===== src/rtl/seq_mul_param.sv =====
// Parametrised sequential shift-add multiplier.
// Operands are reduced to magnitudes on start, multiplied over WIDTH iterations, and the
// sign is reapplied in a final FIX cycle. The product is held until the next FIX.
module seq_mul_param #(
  parameter int unsigned WIDTH = 8
) (
  input  logic               clk,
  input  logic               reset,
  input  logic               start,
  input  logic               signed_mode,
  input  logic [WIDTH-1:0]   a,
  input  logic [WIDTH-1:0]   b,
  output logic               busy,
  output logic               done,
  output logic [2*WIDTH-1:0] prod
);

  localparam int unsigned CntW = $clog2(WIDTH + 1);

  typedef enum logic [1:0] {
    StIdle,
    StRun,
    StFix
  } state_e;

  state_e             state_q, state_d;
  logic [WIDTH-1:0]   mag_a_q, mag_a_d;
  logic [WIDTH-1:0]   acc_hi_q, acc_hi_d;
  logic [WIDTH-1:0]   acc_lo_q, acc_lo_d;
  logic               neg_q, neg_d;
  logic [CntW-1:0]    cnt_q, cnt_d;
  logic               done_q, done_d;
  logic [2*WIDTH-1:0] prod_q, prod_d;

  logic [WIDTH-1:0]   in_mag_a, in_mag_b;
  logic [WIDTH:0]     sum;
  logic               add_c;
  logic [WIDTH-1:0]   add_hi;

  // Operand magnitudes; the most negative value maps onto 2^(W-1), which still fits.
  always_comb begin
    in_mag_a = a;
    in_mag_b = b;
    if (signed_mode && a[WIDTH-1]) in_mag_a = -a;
    if (signed_mode && b[WIDTH-1]) in_mag_b = -b;
  end

  // Conditional add of the multiplicand, carry kept for the shift.
  always_comb begin
    sum = {1'b0, acc_hi_q} + {1'b0, mag_a_q};
    if (acc_lo_q[0]) begin
      add_c  = sum[WIDTH];
      add_hi = sum[WIDTH-1:0];
    end else begin
      add_c  = 1'b0;
      add_hi = acc_hi_q;
    end
  end

  // Next-state logic for the FSM and datapath registers.
  always_comb begin
    state_d  = state_q;
    mag_a_d  = mag_a_q;
    acc_hi_d = acc_hi_q;
    acc_lo_d = acc_lo_q;
    neg_d    = neg_q;
    cnt_d    = cnt_q;
    prod_d   = prod_q;
    done_d   = 1'b0;
    case (state_q)
      StIdle: begin
        if (start) begin
          mag_a_d  = in_mag_a;
          acc_hi_d = '0;
          acc_lo_d = in_mag_b;
          neg_d    = signed_mode & (a[WIDTH-1] ^ b[WIDTH-1]);
          cnt_d    = CntW'(WIDTH);
          state_d  = StRun;
        end
      end
      StRun: begin
        acc_hi_d = {add_c, add_hi[WIDTH-1:1]};
        acc_lo_d = {add_hi[0], acc_lo_q[WIDTH-1:1]};
        cnt_d    = cnt_q - CntW'(1);
        // Last iteration is the one that brings the counter from 1 to 0.
        if (cnt_q == CntW'(1)) state_d = StFix;
      end
      StFix: begin
        prod_d  = neg_q ? -{acc_hi_q, acc_lo_q} : {acc_hi_q, acc_lo_q};
        done_d  = 1'b1;
        state_d = StIdle;
      end
      default: state_d = StIdle;
    endcase
  end

  // State and datapath registers, cleared asynchronously.
  always_ff @(posedge clk or negedge reset) begin
    if (!reset) begin
      state_q  <= StIdle;
      mag_a_q  <= '0;
      acc_hi_q <= '0;
      acc_lo_q <= '0;
      neg_q    <= 1'b0;
      cnt_q    <= '0;
      done_q   <= 1'b0;
      prod_q   <= '0;
    end else begin
      state_q  <= state_d;
      mag_a_q  <= mag_a_d;
      acc_hi_q <= acc_hi_d;
      acc_lo_q <= acc_lo_d;
      neg_q    <= neg_d;
      cnt_q    <= cnt_d;
      done_q   <= done_d;
      prod_q   <= prod_d;
    end
  end

  // Outputs straight from registers/state.
  always_comb begin
    busy = (state_q == StRun) || (state_q == StFix);
    done = done_q;
    prod = prod_q;
  end

endmodule


===== config.mk =====
export PLATFORM = ihp-sg13g2
export DESIGN_NAME = seq_mul_param
export DESIGN_NICKNAME = d
export VERILOG_FILES = /design/src/rtl/seq_mul_param.sv
export SDC_FILE = /design/constraint.sdc
export NUM_CORES = 1
export LEC_CHECK = 0
export ABC_AREA = 1
export BUFFER_PORTS_ARGS = -buffer_cell sg13g2_buf_2
export CAP_MARGIN = 10
export CELL_PAD_IN_SITES_DETAIL_PLACEMENT = 2
export CELL_PAD_IN_SITES_GLOBAL_PLACEMENT = 2
export CORE_AREA = 18 18 134 137
export CTS_CLUSTER_SIZE = 5
export DETAILED_ROUTE_END_ITERATION = 10
export DIE_AREA = 0 0 152 155
export GPL_TIMING_DRIVEN = 0
export PLACE_DENSITY = 0.87
export SKIP_LAST_GASP = 1
export SLEW_MARGIN = 10
export SYNTH_ARGS = -nofsm -noshare
export SYNTH_HDL_FRONTEND = slang
export SYNTH_SLANG_ARGS = --single-unit

===== constraint.sdc =====
create_clock -name clk -period 1.8 [get_ports clk]
set_clock_uncertainty 0.05 [all_clocks]
set_input_delay 0.18 -clock clk [delete_from_list [all_inputs] [get_ports clk]]
set_output_delay 0.18 -clock clk [all_outputs]
set_load 0.02 [all_outputs]

# Yosys cells after proc, flatten, opt, wreduce, memory -nomap -nowiden

Cells that the tools add are included.

Register bits: 48
Logic and storage cells: 43

Add/subtract/negate cells: 5
Bitwise operators: 2
Equality and inequality tests: 5
Mux-type cells: 15
Reduce and logical (&&, ||, !) cells: 8

Operator list:

| kind                | count |
|---|---|
| $mux 8              | 5 |
| $pmux 8 s2          | 2 |
| $mux 16             | 1 |
| $neg 16->16         | 1 |
| $neg 8->8           | 2 |
| $add 8x8->9         | 1 |
| $pmux 4 s2          | 1 |
| $reduce_and 2->1    | 3 |
| $eq 4x1->1 const B  | 1 |
| $mux 2              | 2 |
| $mux 4              | 1 |
| $ne 2x2->1 const B  | 2 |
| $pmux 2 s2          | 1 |
| $sub 4x1->4 const B | 1 |
| $eq 2x1->1 const B  | 1 |
| $eq 2x2->1 const B  | 1 |
| $logic_and 1x1->1   | 2 |
| $logic_not 2->1     | 1 |
| $mux 1              | 2 |
| $reduce_bool 2->1   | 1 |
| $and 1x1->1         | 1 |
| $logic_or 1x1->1    | 1 |
| $xor 1x1->1         | 1 |

# Depth between registers and ports, before layout

Gate-level depths: netlist (run 1).

Depth after elaboration: 4
Depth in mapped cells: 16
Gate-level depth less buffers: 16

# Worst setup path after synthesis (run 1)

OpenSTA, ideal clock, no wires.

Path kind: register to register
From: register acc_lo_q[0]
To: register prod_q[15], in the netlist prod[15]
Arrival: 1.153 ns
Required time: 1.631 ns
Setup slack: 0.478 ns
Path buffers: 0
Period minus slack after synthesis: 1.322 ns
Cell stages (with the launch flop): 13
Cell sequence: dfrbpq_1 nor2_2 nand4_1 nor3_2 nand2_2 nor2_2 nand2_2 nor3_2 nand4_1 nand2_1 nand2_1 nand3_1 nand2_1

Word-level cells in the longest chain between the ends: 2

Ends and longest elaborated chain:

| item                   | line | text |
|---|---|---|
| from (decl)            | 29   | `logic [WIDTH-1:0] acc_lo_q, acc_lo_d;` |
| from (signal assigned) | 112  | `acc_lo_q <= acc_lo_d;` |
| $neg 16->16            | 89   | `prod_d = neg_q ? -{acc_hi_q, acc_lo_q} : {acc_hi_q, acc_lo_q};` |
| $mux 16                | 89   |  |
| to (signal assigned)   | 116  | `prod_q <= prod_d;` |
| to (decl)              | 33   | `logic [2*WIDTH-1:0] prod_q, prod_d;` |

Every way passes these cells.
A chain may end at the register's enable or synchronous reset.

# Final worst setup path (run 1)

From: register state_q[0]
To: output port busy

Word-level cells in the longest chain between the ends: 2
Elaborated cells between the ends (all ways): 3
Classes of those cells: eq/ne: 2; reduce/logical: 1

Ends and longest elaborated chain:

| item                                            | line | text |
|---|---|---|
| from (decl)                                     | 26   | `state_e state_q, state_d;` |
| from (signal assigned)                          | 100  | `state_q <= StIdle;` |
| from (signal assigned)                          | 109  | `state_q <= state_d;` |
| $eq 2x1->1 / $eq 2x2->1 (equally long branches) | 122  | `busy = (state_q == StRun) \|\| (state_q == StFix);` |
| $logic_or 1x1->1 *                              | 122  |  |
| to (decl)                                       | 13   | `output logic busy,` |

Mark *: on every way between the ends. The rest lies on a longest branch, timed or not.

==> key figures, run 1 <==
Global route
  • Pin count of the biggest net entering global routing: 9
  • All-layer global routing usage: 0.0646
  • Total gr overflow: 0
  • Vias in the first global route: 2642
  • Initial antenna violation count: 0
  • First-pass GRT wire length: 17200 µm

Synthesis
  • Dominant synthesized flop cell: dfrbpq_1
  • Top cell type's share of synthesized area: 0.481
  • Yosys warns: 1
  • Synth Net Count: 355
  • Seq cells post-synth: 48
  • Synthesized area: 4890 µm²
  • Sequential element share of the synthesized area: 0.481
  • Area contributors post-synth: dfrbpq_1, a21oi_1, o21ai_1, nand2_1, nor2_1
  • Avg Cell Area, Syn: 14.6 µm²
  • Synth cell types: 26
  • Synth area leader: dfrbpq_1
  • Syn Inst Count: 335

Run
  • MaxCap Viol Count: 0

Final layout
  • Final nets: 423
  • Share of layout cells above drive strength 1: 0.147
  • Most common cell after layout, fill and taps aside: nand2_1
  • Filler cell count: 951
  • # diodes: 0
  • Layout Area Growth over Synthesis: 12.7%
  • Most frequent cells in the layout: nand2_1, dfrbpq_1, nor2_1, a21oi_1, o21ai_1

Worst setup path
  • Buf/Inv on CP: 6
  • CP max stage delay: 230 ps
  • Critical path peak fanout: 8
  • FF-to-FF End: prod[15]$_DFFE_PN0P_
  • Cell chain of the critical path: inv_1 > nor2_2 > inv_2 > buf_2 > buf_1 > buf_1 > nand2_1 > buf_2
  • Worst Setup EP: busy
  • Levels on crit path: 8
  • Critical R2R Launch: acc_lo_q[0]$_DFFE_PN0P_
  • CP Launch Point: state_q[0]$_DFFE_PN0P_
  • Data arrival, critical path: 1380 ps
  • CP Data Required Time: 1570 ps
  • Worst reg2reg path depth: 12
  • Crit path kind: flop to output pin
  • Critical-path top delay cell: dfrbpq_2
  • R2r setup slk: 210 ps
  • CP endpoint kind: output pin
  • Setup crit start kind: flop
  • CP delay by family, top: buffers and inverters

Clock network
  • Maximum root-to-sink buffer count: 2
  • CTS tree: done
  • Root buffer cell: buf_4
  • Clock transition at path regs: 50 ps
  • H-Tree Depth: 3
  • Skew-Pair Late Insertion Delay: 230 ps
  • CTS sink count: 48
  • CTS Buf Count: 9

Detailed routing
  • Vias: 2384
  • Routed Metal4 length: 166 µm
  • DRC: 0
  • Wire per inst: 26.3 µm
  • ANT nets after route: 0
  • Highest routing layer actually used: Metal5
  • Routed wl Metal3: 4480 µm
  • Routed WL: 10600 µm
  • Metal2 WL: 5890 µm
  • Iter 0 DRT Violations: 100
  • Drt first pass iters: 4
  • DR vias/cell: 5.95

Placed design
  • PortBufs: 37
  • Pre-CTS setup slack: 84.3 ps
  • GPL Wtd Cong: 0.470
  • Dpl hpwl: 8540 µm

Timing
  • Slew margin rel.: 0.897
  • Setup-failing EPs final: 0
  • RSZ-0062 raised after global routing: no
  • Minimum clock period: 1610 ps
  • Worst-Margin Slew: 257 ps
  • Setup ws final: 194 ps
  • Pins over their fanout limit: 0
  • Final hold vios: 0
  • Fmax: 623 MHz
  • Crit share post-route: 0.892
  • Max-slew violation count: 0
  • Sum Neg Setup Slack: 0 ps

Floorplan
  • Well tap count: 0
  • Starting Density: 0.360
  • Die width: 152 µm
  • Rows: 31
  • Ports: 38
  • Die ar.: 23600 µm²
  • Die H: 155 µm
  • Core box area: 13600 µm²

Power
  • Peak VDD IR: 12300 µV
  • Leakage: 513 nW
  • Power per Cell Area: 820 nW/µm²

Run status
  • Outcome: finished clean

Worst hold path
  • Worst hold-check path type: primary input to flop
synthesized netlist by cell type, types with 2 or more instances:
cell type and number:
nand2b_1 4, xnor2_1 19, nor2_1 45, inv_1 31, dfrbpq_1 48, nand4_1 2, nor2_2 2, buf_1 8
nor2b_1 2, nand3b_1 2, nor3_1 2, a21oi_1 44, nand2_2 2, xor2_1 13, nor3_2 2, nand2_1 48
o21ai_1 39, inv_2 3, nand3_1 12
cells by family (layout without fill, tap and decap cells):
group,after synthesis,count (layout),share of synthesized area
and+or+nand+nor,125,125,0.204
DFF,48,48,0.481
AOI/OAI and AO/OA,86,86,0.162
xor gates and xnor gates,32,32,0.0951
muxes,1,1,0.00371
buffers and inverters,43,109,0.0538
registers in the layout, summed over array words and instances (netlist names):
register  count
state_q       2
cnt_q         4
acc_hi_q      8
mag_a_q       8
neg_q         1
done          1
prod         16
acc_lo_q      8
area by class of cell:
cell class                 count  area, µm²  area share
timing repair buffer          57        483      0.0877
sequential                    48       2350       0.427
clock buffer                   9        131      0.0237
inverter                      34        191      0.0346
multi-input combinational    244       2280       0.413
buffer                         9       72.6      0.0132
worst min path at each step:
stage               cells past startpoint                      to                 start
global placement                        1    cnt_q[1]$_DFFE_PN0P_  cnt_q[1]$_DFFE_PN0P_
CTS                                     3  mag_a_q[7]$_DFFE_PN0P_                  a[7]
detailed placement                      1    cnt_q[1]$_DFFE_PN0P_  cnt_q[1]$_DFFE_PN0P_
floorplan                               1    cnt_q[1]$_DFFE_PN0P_  cnt_q[1]$_DFFE_PN0P_
global route                            3  mag_a_q[7]$_DFFE_PN0P_                  a[7]
finish                                  3  mag_a_q[7]$_DFFE_PN0P_                  a[7]
where the power goes:
| part | total, mW | switching [mW] | internal [mW] |
|---|---|---|---|
| registers | 2.40 | 0.265 | 2.13 |
| logic | 1.70 | 1.01 | 0.690 |
| clock network | 0.417 | 0.233 | 0.184 |
stage by stage:
step / utilization / instance area, µm² / power, mW / instances / hold slack [ps]
after floorplan: - / 4890 / 3.56 / 335 / 221
after global placement: 0.385 / 5220 / 3.98 / 372 / 236
after detailed placement: 0.395 / 5360 / 4.12 / 391 / 242
after CTS: 0.405 / 5490 / 4.56 / 400 / 75.9
after global routing: 0.406 / 5500 / 4.86 / 401 / 72.9
final: 0.406 / 5500 / 4.51 / 401 / 80.4
what timing repair did:
action / CTS / global route
hold endpoints to repair: 0 / 0
endpoints found under the setup margin: 1 / 5
pin swaps: 0 / 1
gates resized for setup: 1 / 2
gates cloned: 0 / 0
setup buffers: 0 / 1
hold buffers: 0 / 0
worst register-to-register path, stage by stage, from the launching register on:
cell,delay [ps]
dfrbpq_1,250
nor2_2,110
nand4_1,160
nor3_2,120
nand2_2,80
nor2_2,80
nand2_2,80
nor3_2,130
nand4_1,200
nand2_1,70
nand2_1,50
nand3_1,40
nand2_1,50
metal layers:
layer | GRT usage | vias up
Metal4 | 0.000594 | 2
Metal2 | 0.173 | 1084
Metal1 | - | 1267
Metal5 | 0 | -
Metal3 | 0.0954 | 31
No activity file was read; power rests on OpenSTA's default activity.
==> inputs of run 2 (changes only) <==
--- a/config.mk
+++ b/config.mk
@@ -15,7 +15,7 @@
 export DETAILED_ROUTE_END_ITERATION = 10
 export DIE_AREA = 0 0 152 155
 export GPL_TIMING_DRIVEN = 0
-export PLACE_DENSITY = 0.87
+export PLACE_DENSITY_LB_ADDON = 0.15
 export SKIP_LAST_GASP = 1
 export SLEW_MARGIN = 10
 export SYNTH_ARGS = -nofsm -noshare
==> run 2 against run 1 <==
Against the previous run: clock-buffer cell count did not move; first-iteration DRC count shrank 19%; sequential power about the same; utilization is 0.37 points higher; critical path depth unchanged; largest power group unchanged.
==> key figures, run 2 (same netlist as run 1, synthesis figures left out) <==
Clock network
  • H-Tree Depth: 3
  • CTS sink count: 48
  • Maximum root-to-sink buffer count: 2
  • CTS tree: done
  • CTS Buf Count: 9
  • Skew-Pair Late Insertion Delay: 240 ps
  • Hold-fix buffers, CTS: 0
  • Clock transition at path regs: 50 ps
  • Root buffer cell: buf_4

Global route
  • Total gr overflow: 0
  • All-layer global routing usage: 0.0647
  • Vias in the first global route: 2676
  • Pin count of the biggest net entering global routing: 9
  • Initial antenna violation count: 0
  • First-pass GRT wire length: 17200 µm

Worst setup path
  • Data arrival, critical path: 1370 ps
  • CP endpoint kind: output pin
  • Critical path peak fanout: 8
  • Crit path kind: flop to output pin
  • Setup crit start kind: flop
  • CP Data Required Time: 1570 ps
  • R2r setup slk: 220 ps

Floorplan
  • Die H: 155 µm
  • Die width: 152 µm
  • Ports: 38
  • Die ar.: 23600 µm²
  • Core box area: 13600 µm²
  • Starting Density: 0.360
  • Rows: 31
  • Well tap count: 0

Timing
  • Sum Neg Setup Slack: 0 ps
  • Final hold vios: 0
  • RSZ-0062 raised after global routing: no
  • Worst-Margin Slew: 279 ps
  • Pins over their fanout limit: 0
  • Crit share post-route: 0.888
  • Slew margin rel.: 0.889
  • Max-slew violation count: 0
  • Minimum clock period: 1600 ps
  • Worst hold margin: 80.4 ps
  • Fmax: 626 MHz
  • Setup-failing EPs final: 0

Detailed routing
  • DR vias/cell: 5.73
  • ANT nets after route: 0
  • Vias: 2336
  • Iter 0 DRT Violations: 81
  • Drt first pass iters: 4
  • Wire per inst: 26.0 µm
  • Routed WL: 10600 µm
  • DRC: 0

Run status
  • Outcome: finished clean

Final layout
  • Final nets: 430
  • Final std cells w/o fill: 408
  • # diodes: 0
  • Most frequent cells in the layout: nand2_1, dfrbpq_1, nor2_1, a21oi_1, o21ai_1
  • Share of layout cells above drive strength 1: 0.145
  • Most common cell after layout, fill and taps aside: nand2_1
  • Max reg flops: 16
  • Layout Area Growth over Synthesis: 13.7%

Placed design
  • Dpl hpwl: 8450 µm
  • PortBufs: 37
  • Placed cell count: 391
  • GPL Wtd Cong: 0.474

Run
  • MaxCap Viol Count: 0

Power
  • Power per Cell Area: 813 nW/µm²
  • Peak VDD IR: 13000 µV
  • Leakage: 509 nW

Worst hold path
  • Worst hold-check path type: primary input to flop
==> run 2: cell types whose count changed in the layout (fill, tap and decap cells not counted), sizes merged <==
cell and delta:
buf +7
==> run 2: through the flow <==
step                power, mW  utilization  area, µm²  worst slack, ps
finish                   4.52        0.410       5560              202
global route             4.87        0.410       5560             9.49
CTS                      4.55        0.405       5490             64.0
detailed placement       4.11        0.395       5360             40.1
global placement         4.01        0.385       5220              172
floorplan                3.56            -       4890              478
==> run 2: metal layers <==
metal | global-route usage | wire (µm) | share of wire
Metal2 | 0.161 | 5590 | 0.53
Metal4 | 0 | 51 | 0.0048
Metal5 | 0 | 0 | 0
Metal3 | 0.105 | 4970 | 0.47
==> run 2: worst paths after layout <==
kind | startpoint | endpoint | cells after the start
max in group asynchronous | reset | acc_hi_q[0]$_DFFE_PN0P_ | 5
worst min register to register | prod[15]$_DFFE_PN0P_ | prod[15]$_DFFE_PN0P_ | 2
min in group asynchronous | reset | prod[3]$_DFFE_PN0P_ | 2
worst max register to register | acc_lo_q[0]$_DFFE_PN0P_ | prod[15]$_DFFE_PN0P_ | 13
worst max-delay path | state_q[0]$_DFFE_PN0P_ | busy | 8
worst min-delay path | a[7] | mag_a_q[7]$_DFFE_PN0P_ | 3
==> run 2: worst max-delay path: stages (launching register included) <==
cell and delay [ps]:
dfrbpq_2 240, inv_1 60, nor2_2 130, inv_2 60
buf_1 160, buf_1 130, buf_1 170, nand2_1 80
buf_2 110
==> run 2: cell type report <==
type	instances	area [µm²]
fillers	949	8000
flip-flops and latches	48	2350
multi-input cells	244	2280
repair buffers	64	533
inverters	34	191
clock buffers	9	131
plain buffers	9	72.6
==> run 2: repair_timing <==
| action | 4_1_cts | 5_1_grt |
|---|---|---|
| setup buffers | 0 | 8 |
| pin swaps | 0 | 1 |
| setup endpoints to repair | 1 | 5 |
| gates resized for setup | 1 | 1 |
==> run 2: power by group <==
part	internal, mW	switching, mW
clock network	0.184	0.241
registers	2.13	0.260
logic	0.704	0.993
total	3.02	1.49
==> inputs of run 3 (changes only) <==
==> constraint.sdc (replaced) <==
create_clock -name clk -period 1.6 [get_ports clk]
set_clock_uncertainty 0.05 [all_clocks]
set_input_delay 0.16 -clock clk [delete_from_list [all_inputs] [get_ports clk]]
set_output_delay 0.16 -clock clk [all_outputs]
set_load 0.02 [all_outputs]
==> run 3 against run 2 <==
Against the previous run: cell area increased by 1.2%; sequential cell count unchanged; clock power increased by 14%; die area unchanged; worst hold slack got worse by 22 ps; total power increased by 14%; clock-buffer cell count unchanged; setup slack got worse by 110 ps; register-to-register slack got worse by 120 ps; via count increased by 1.2%.
==> key figures, run 3 (same netlist as run 1, synthesis figures left out) <==
Run status
  • Outcome: finished clean

Worst setup path
  • Worst reg2reg path depth: 12
  • Crit path kind: flop to flop
  • CP max stage delay: 200 ps
  • Cell chain of the critical path: nor2_2 > nand4_1 > nor3_2 > nand2_2 > nor2_2 > nand2_2 > nor3_2 > buf_1 > nand3_1 > nand2_1 > xnor2_1 > a21oi_1
  • R2r setup slk: 100 ps
  • Critical R2R Launch: acc_lo_q[0]$_DFFE_PN0P_
  • Critical path peak fanout: 3
  • FF-to-FF End: prod[14]$_DFFE_PN0P_
  • Critical-path top delay cell: dfrbpq_2
  • Data arrival, critical path: 1560 ps
  • CP endpoint kind: flop
  • Setup crit start kind: flop
  • CP Data Required Time: 1660 ps

Final layout
  • Max reg flops: 16
  • # diodes: 0
  • Layout Area Growth over Synthesis: 15.1%
  • Finished Cell Area: 5620 µm²
  • Most frequent cells in the layout: nand2_1, dfrbpq_1, a21oi_1, nor2_1, buf_1
  • Register Area: 2360 µm²
  • Share of layout cells above drive strength 1: 0.154
  • Filler cell count: 943
  • Final nets: 437
  • Multi-input logic area: 2280 µm²
  • Final std cells w/o fill: 415
  • Most common cell after layout, fill and taps aside: nand2_1

Clock network
  • Hold-fix buffers, CTS: 0
  • Skew-Pair Late Insertion Delay: 240 ps
  • Clock transition at path regs: 50 ps
  • CTS tree: done
  • Root buffer cell: buf_4
  • CTS Buf Count: 9
  • H-Tree Depth: 3
  • CTS sink count: 48
  • Maximum root-to-sink buffer count: 2

Floorplan
  • Starting Density: 0.360
  • Die ar.: 23600 µm²
  • Rows: 31
  • Core box area: 13600 µm²
  • Well tap count: 0
  • Die width: 152 µm
  • Ports: 38
  • Die H: 155 µm

Detailed routing
  • Vias: 2365
  • Metal2 WL: 5730 µm
  • Routed Metal4 length: 59 µm
  • DR vias/cell: 5.70
  • Highest routing layer actually used: Metal4
  • DRC: 0
  • Iter 0 DRT Violations: 86
  • ANT nets after route: 0
  • Drt first pass iters: 4
  • Routed WL: 10800 µm
  • Routed wl Metal3: 4960 µm
  • Wire per inst: 25.9 µm

Power
  • Switching Share: 0.332
  • Cell Int Power: 3.42 mW
  • Clock power frac: 0.095
  • Leakage: 506 nW
  • Power per Cell Area: 911 nW/µm²
  • Psw: 1.70 mW
  • Sequential share of power: 0.523
  • Combinational share of power: 0.382
  • Peak VDD IR: 11700 µV

Global route
  • Pin count of the biggest net entering global routing: 9
  • Initial antenna violation count: 0
  • All-layer global routing usage: 0.0648
  • Total gr overflow: 0
  • First-pass GRT wire length: 17200 µm
  • Vias in the first global route: 2680

Timing
  • Crit share post-route: 0.939
  • Max-slew violation count: 0
  • Setup ws final: 97.3 ps
  • Final hold vios: 0
  • Fmax: 665 MHz
  • Pins over their fanout limit: 0
  • Minimum clock period: 1500 ps
  • Setup-failing EPs final: 0
  • Worst-Margin Slew: 276 ps
  • Slew margin rel.: 0.890
  • Sum Neg Setup Slack: 0 ps

Placed design
  • Pre-CTS setup slack: -160 ps
  • Placed cell count: 391
  • Dpl hpwl: 8450 µm
  • GPL Wtd Cong: 0.474
  • PortBufs: 37
  • Cell Area, Placed: 5360 µm²

Worst hold path
  • Hold Startpoint: a[7]
  • Hold path depth: 3
  • Worst hold-check path type: primary input to flop
  • WHS Endpoint: mag_a_q[7]$_DFFE_PN0P_

Run
  • MaxCap Viol Count: 0
[run 3: timing repair]
item / 4_1_cts / 5_1_grt
setup endpoints to repair: 16 / 17
hold endpoints to repair: 0 / 0
setup buffers: 1 / 14
gates resized for setup: 3 / 6
pin swaps: 0 / 6
[run 3: area by class of cell]
cell class | count | share of cell area
plain buffers | 9 | 0.0129
clock buffers | 9 | 0.0232
inverters | 34 | 0.0342
multi-input cells | 244 | 0.406
flip-flops and latches | 48 | 0.419
repair buffers | 71 | 0.105
[run 3: per-stage QoR]
step            util  hold slack (ps)  power [mW]
6_report       0.415             58.4        5.13
3_5_place_dp   0.395              239        4.63
3_3_place_gp   0.385              237        4.51
4_1_cts        0.406             51.7        5.13
5_1_grt        0.415             39.2        5.52
2_1_floorplan      -              207        4.00
[run 3: routing by layer]
metal,track usage,up-vias
Metal5,0,-
Metal3,0.105,10
Metal4,0,0
Metal2,0.161,1066
Metal1,-,1289
[run 3: how the worst max path moves through the flow]
| stage | endpoint | from | slack (ps) | cells past startpoint |
|---|---|---|---|---|
| floorplan | prod[15]$_DFFE_PN0P_ | acc_lo_q[0]$_DFFE_PN0P_ | 280 | 12 |
| global placement | acc_lo_q[5]$_DFFE_PN0P_ | state_q[0]$_DFFE_PN0P_ | -30 | 8 |
| detailed placement | acc_lo_q[6]$_DFFE_PN0P_ | state_q[0]$_DFFE_PN0P_ | -160 | 10 |
| CTS | busy | state_q[0]$_DFFE_PN0P_ | 7 | 8 |
| global route | prod[15]$_DFFE_PN0P_ | acc_lo_q[0]$_DFFE_PN0P_ | -20 | 12 |
| finish | prod[14]$_DFFE_PN0P_ | acc_lo_q[0]$_DFFE_PN0P_ | 100 | 12 |
[run 3: power groups by stage]
| stage | Clock, mW | Sequential [mW] | Combinational, mW |
|---|---|---|---|
| floorplan | 0 | 2.74 | 1.27 |
| global placement | 0 | 2.70 | 1.81 |
| detailed placement | 0 | 2.72 | 1.91 |
| CTS | 0.502 | 2.70 | 1.92 |
| global route | 0.547 | 2.74 | 2.23 |
| finish | 0.486 | 2.68 | 1.96 |
[run 3: worst max-delay path, delay by kind of cell (launching register included)]
| kind | cells | cell delay [ps] |
|---|---|---|
| AO/OA/AOI/OAI | 1 | 80 |
| XOR/XNOR | 1 | 90 |
| buffers and inverters | 1 | 110 |
| flip-flops | 1 | 200 |
| AND/OR/NAND/NOR | 9 | 850 |
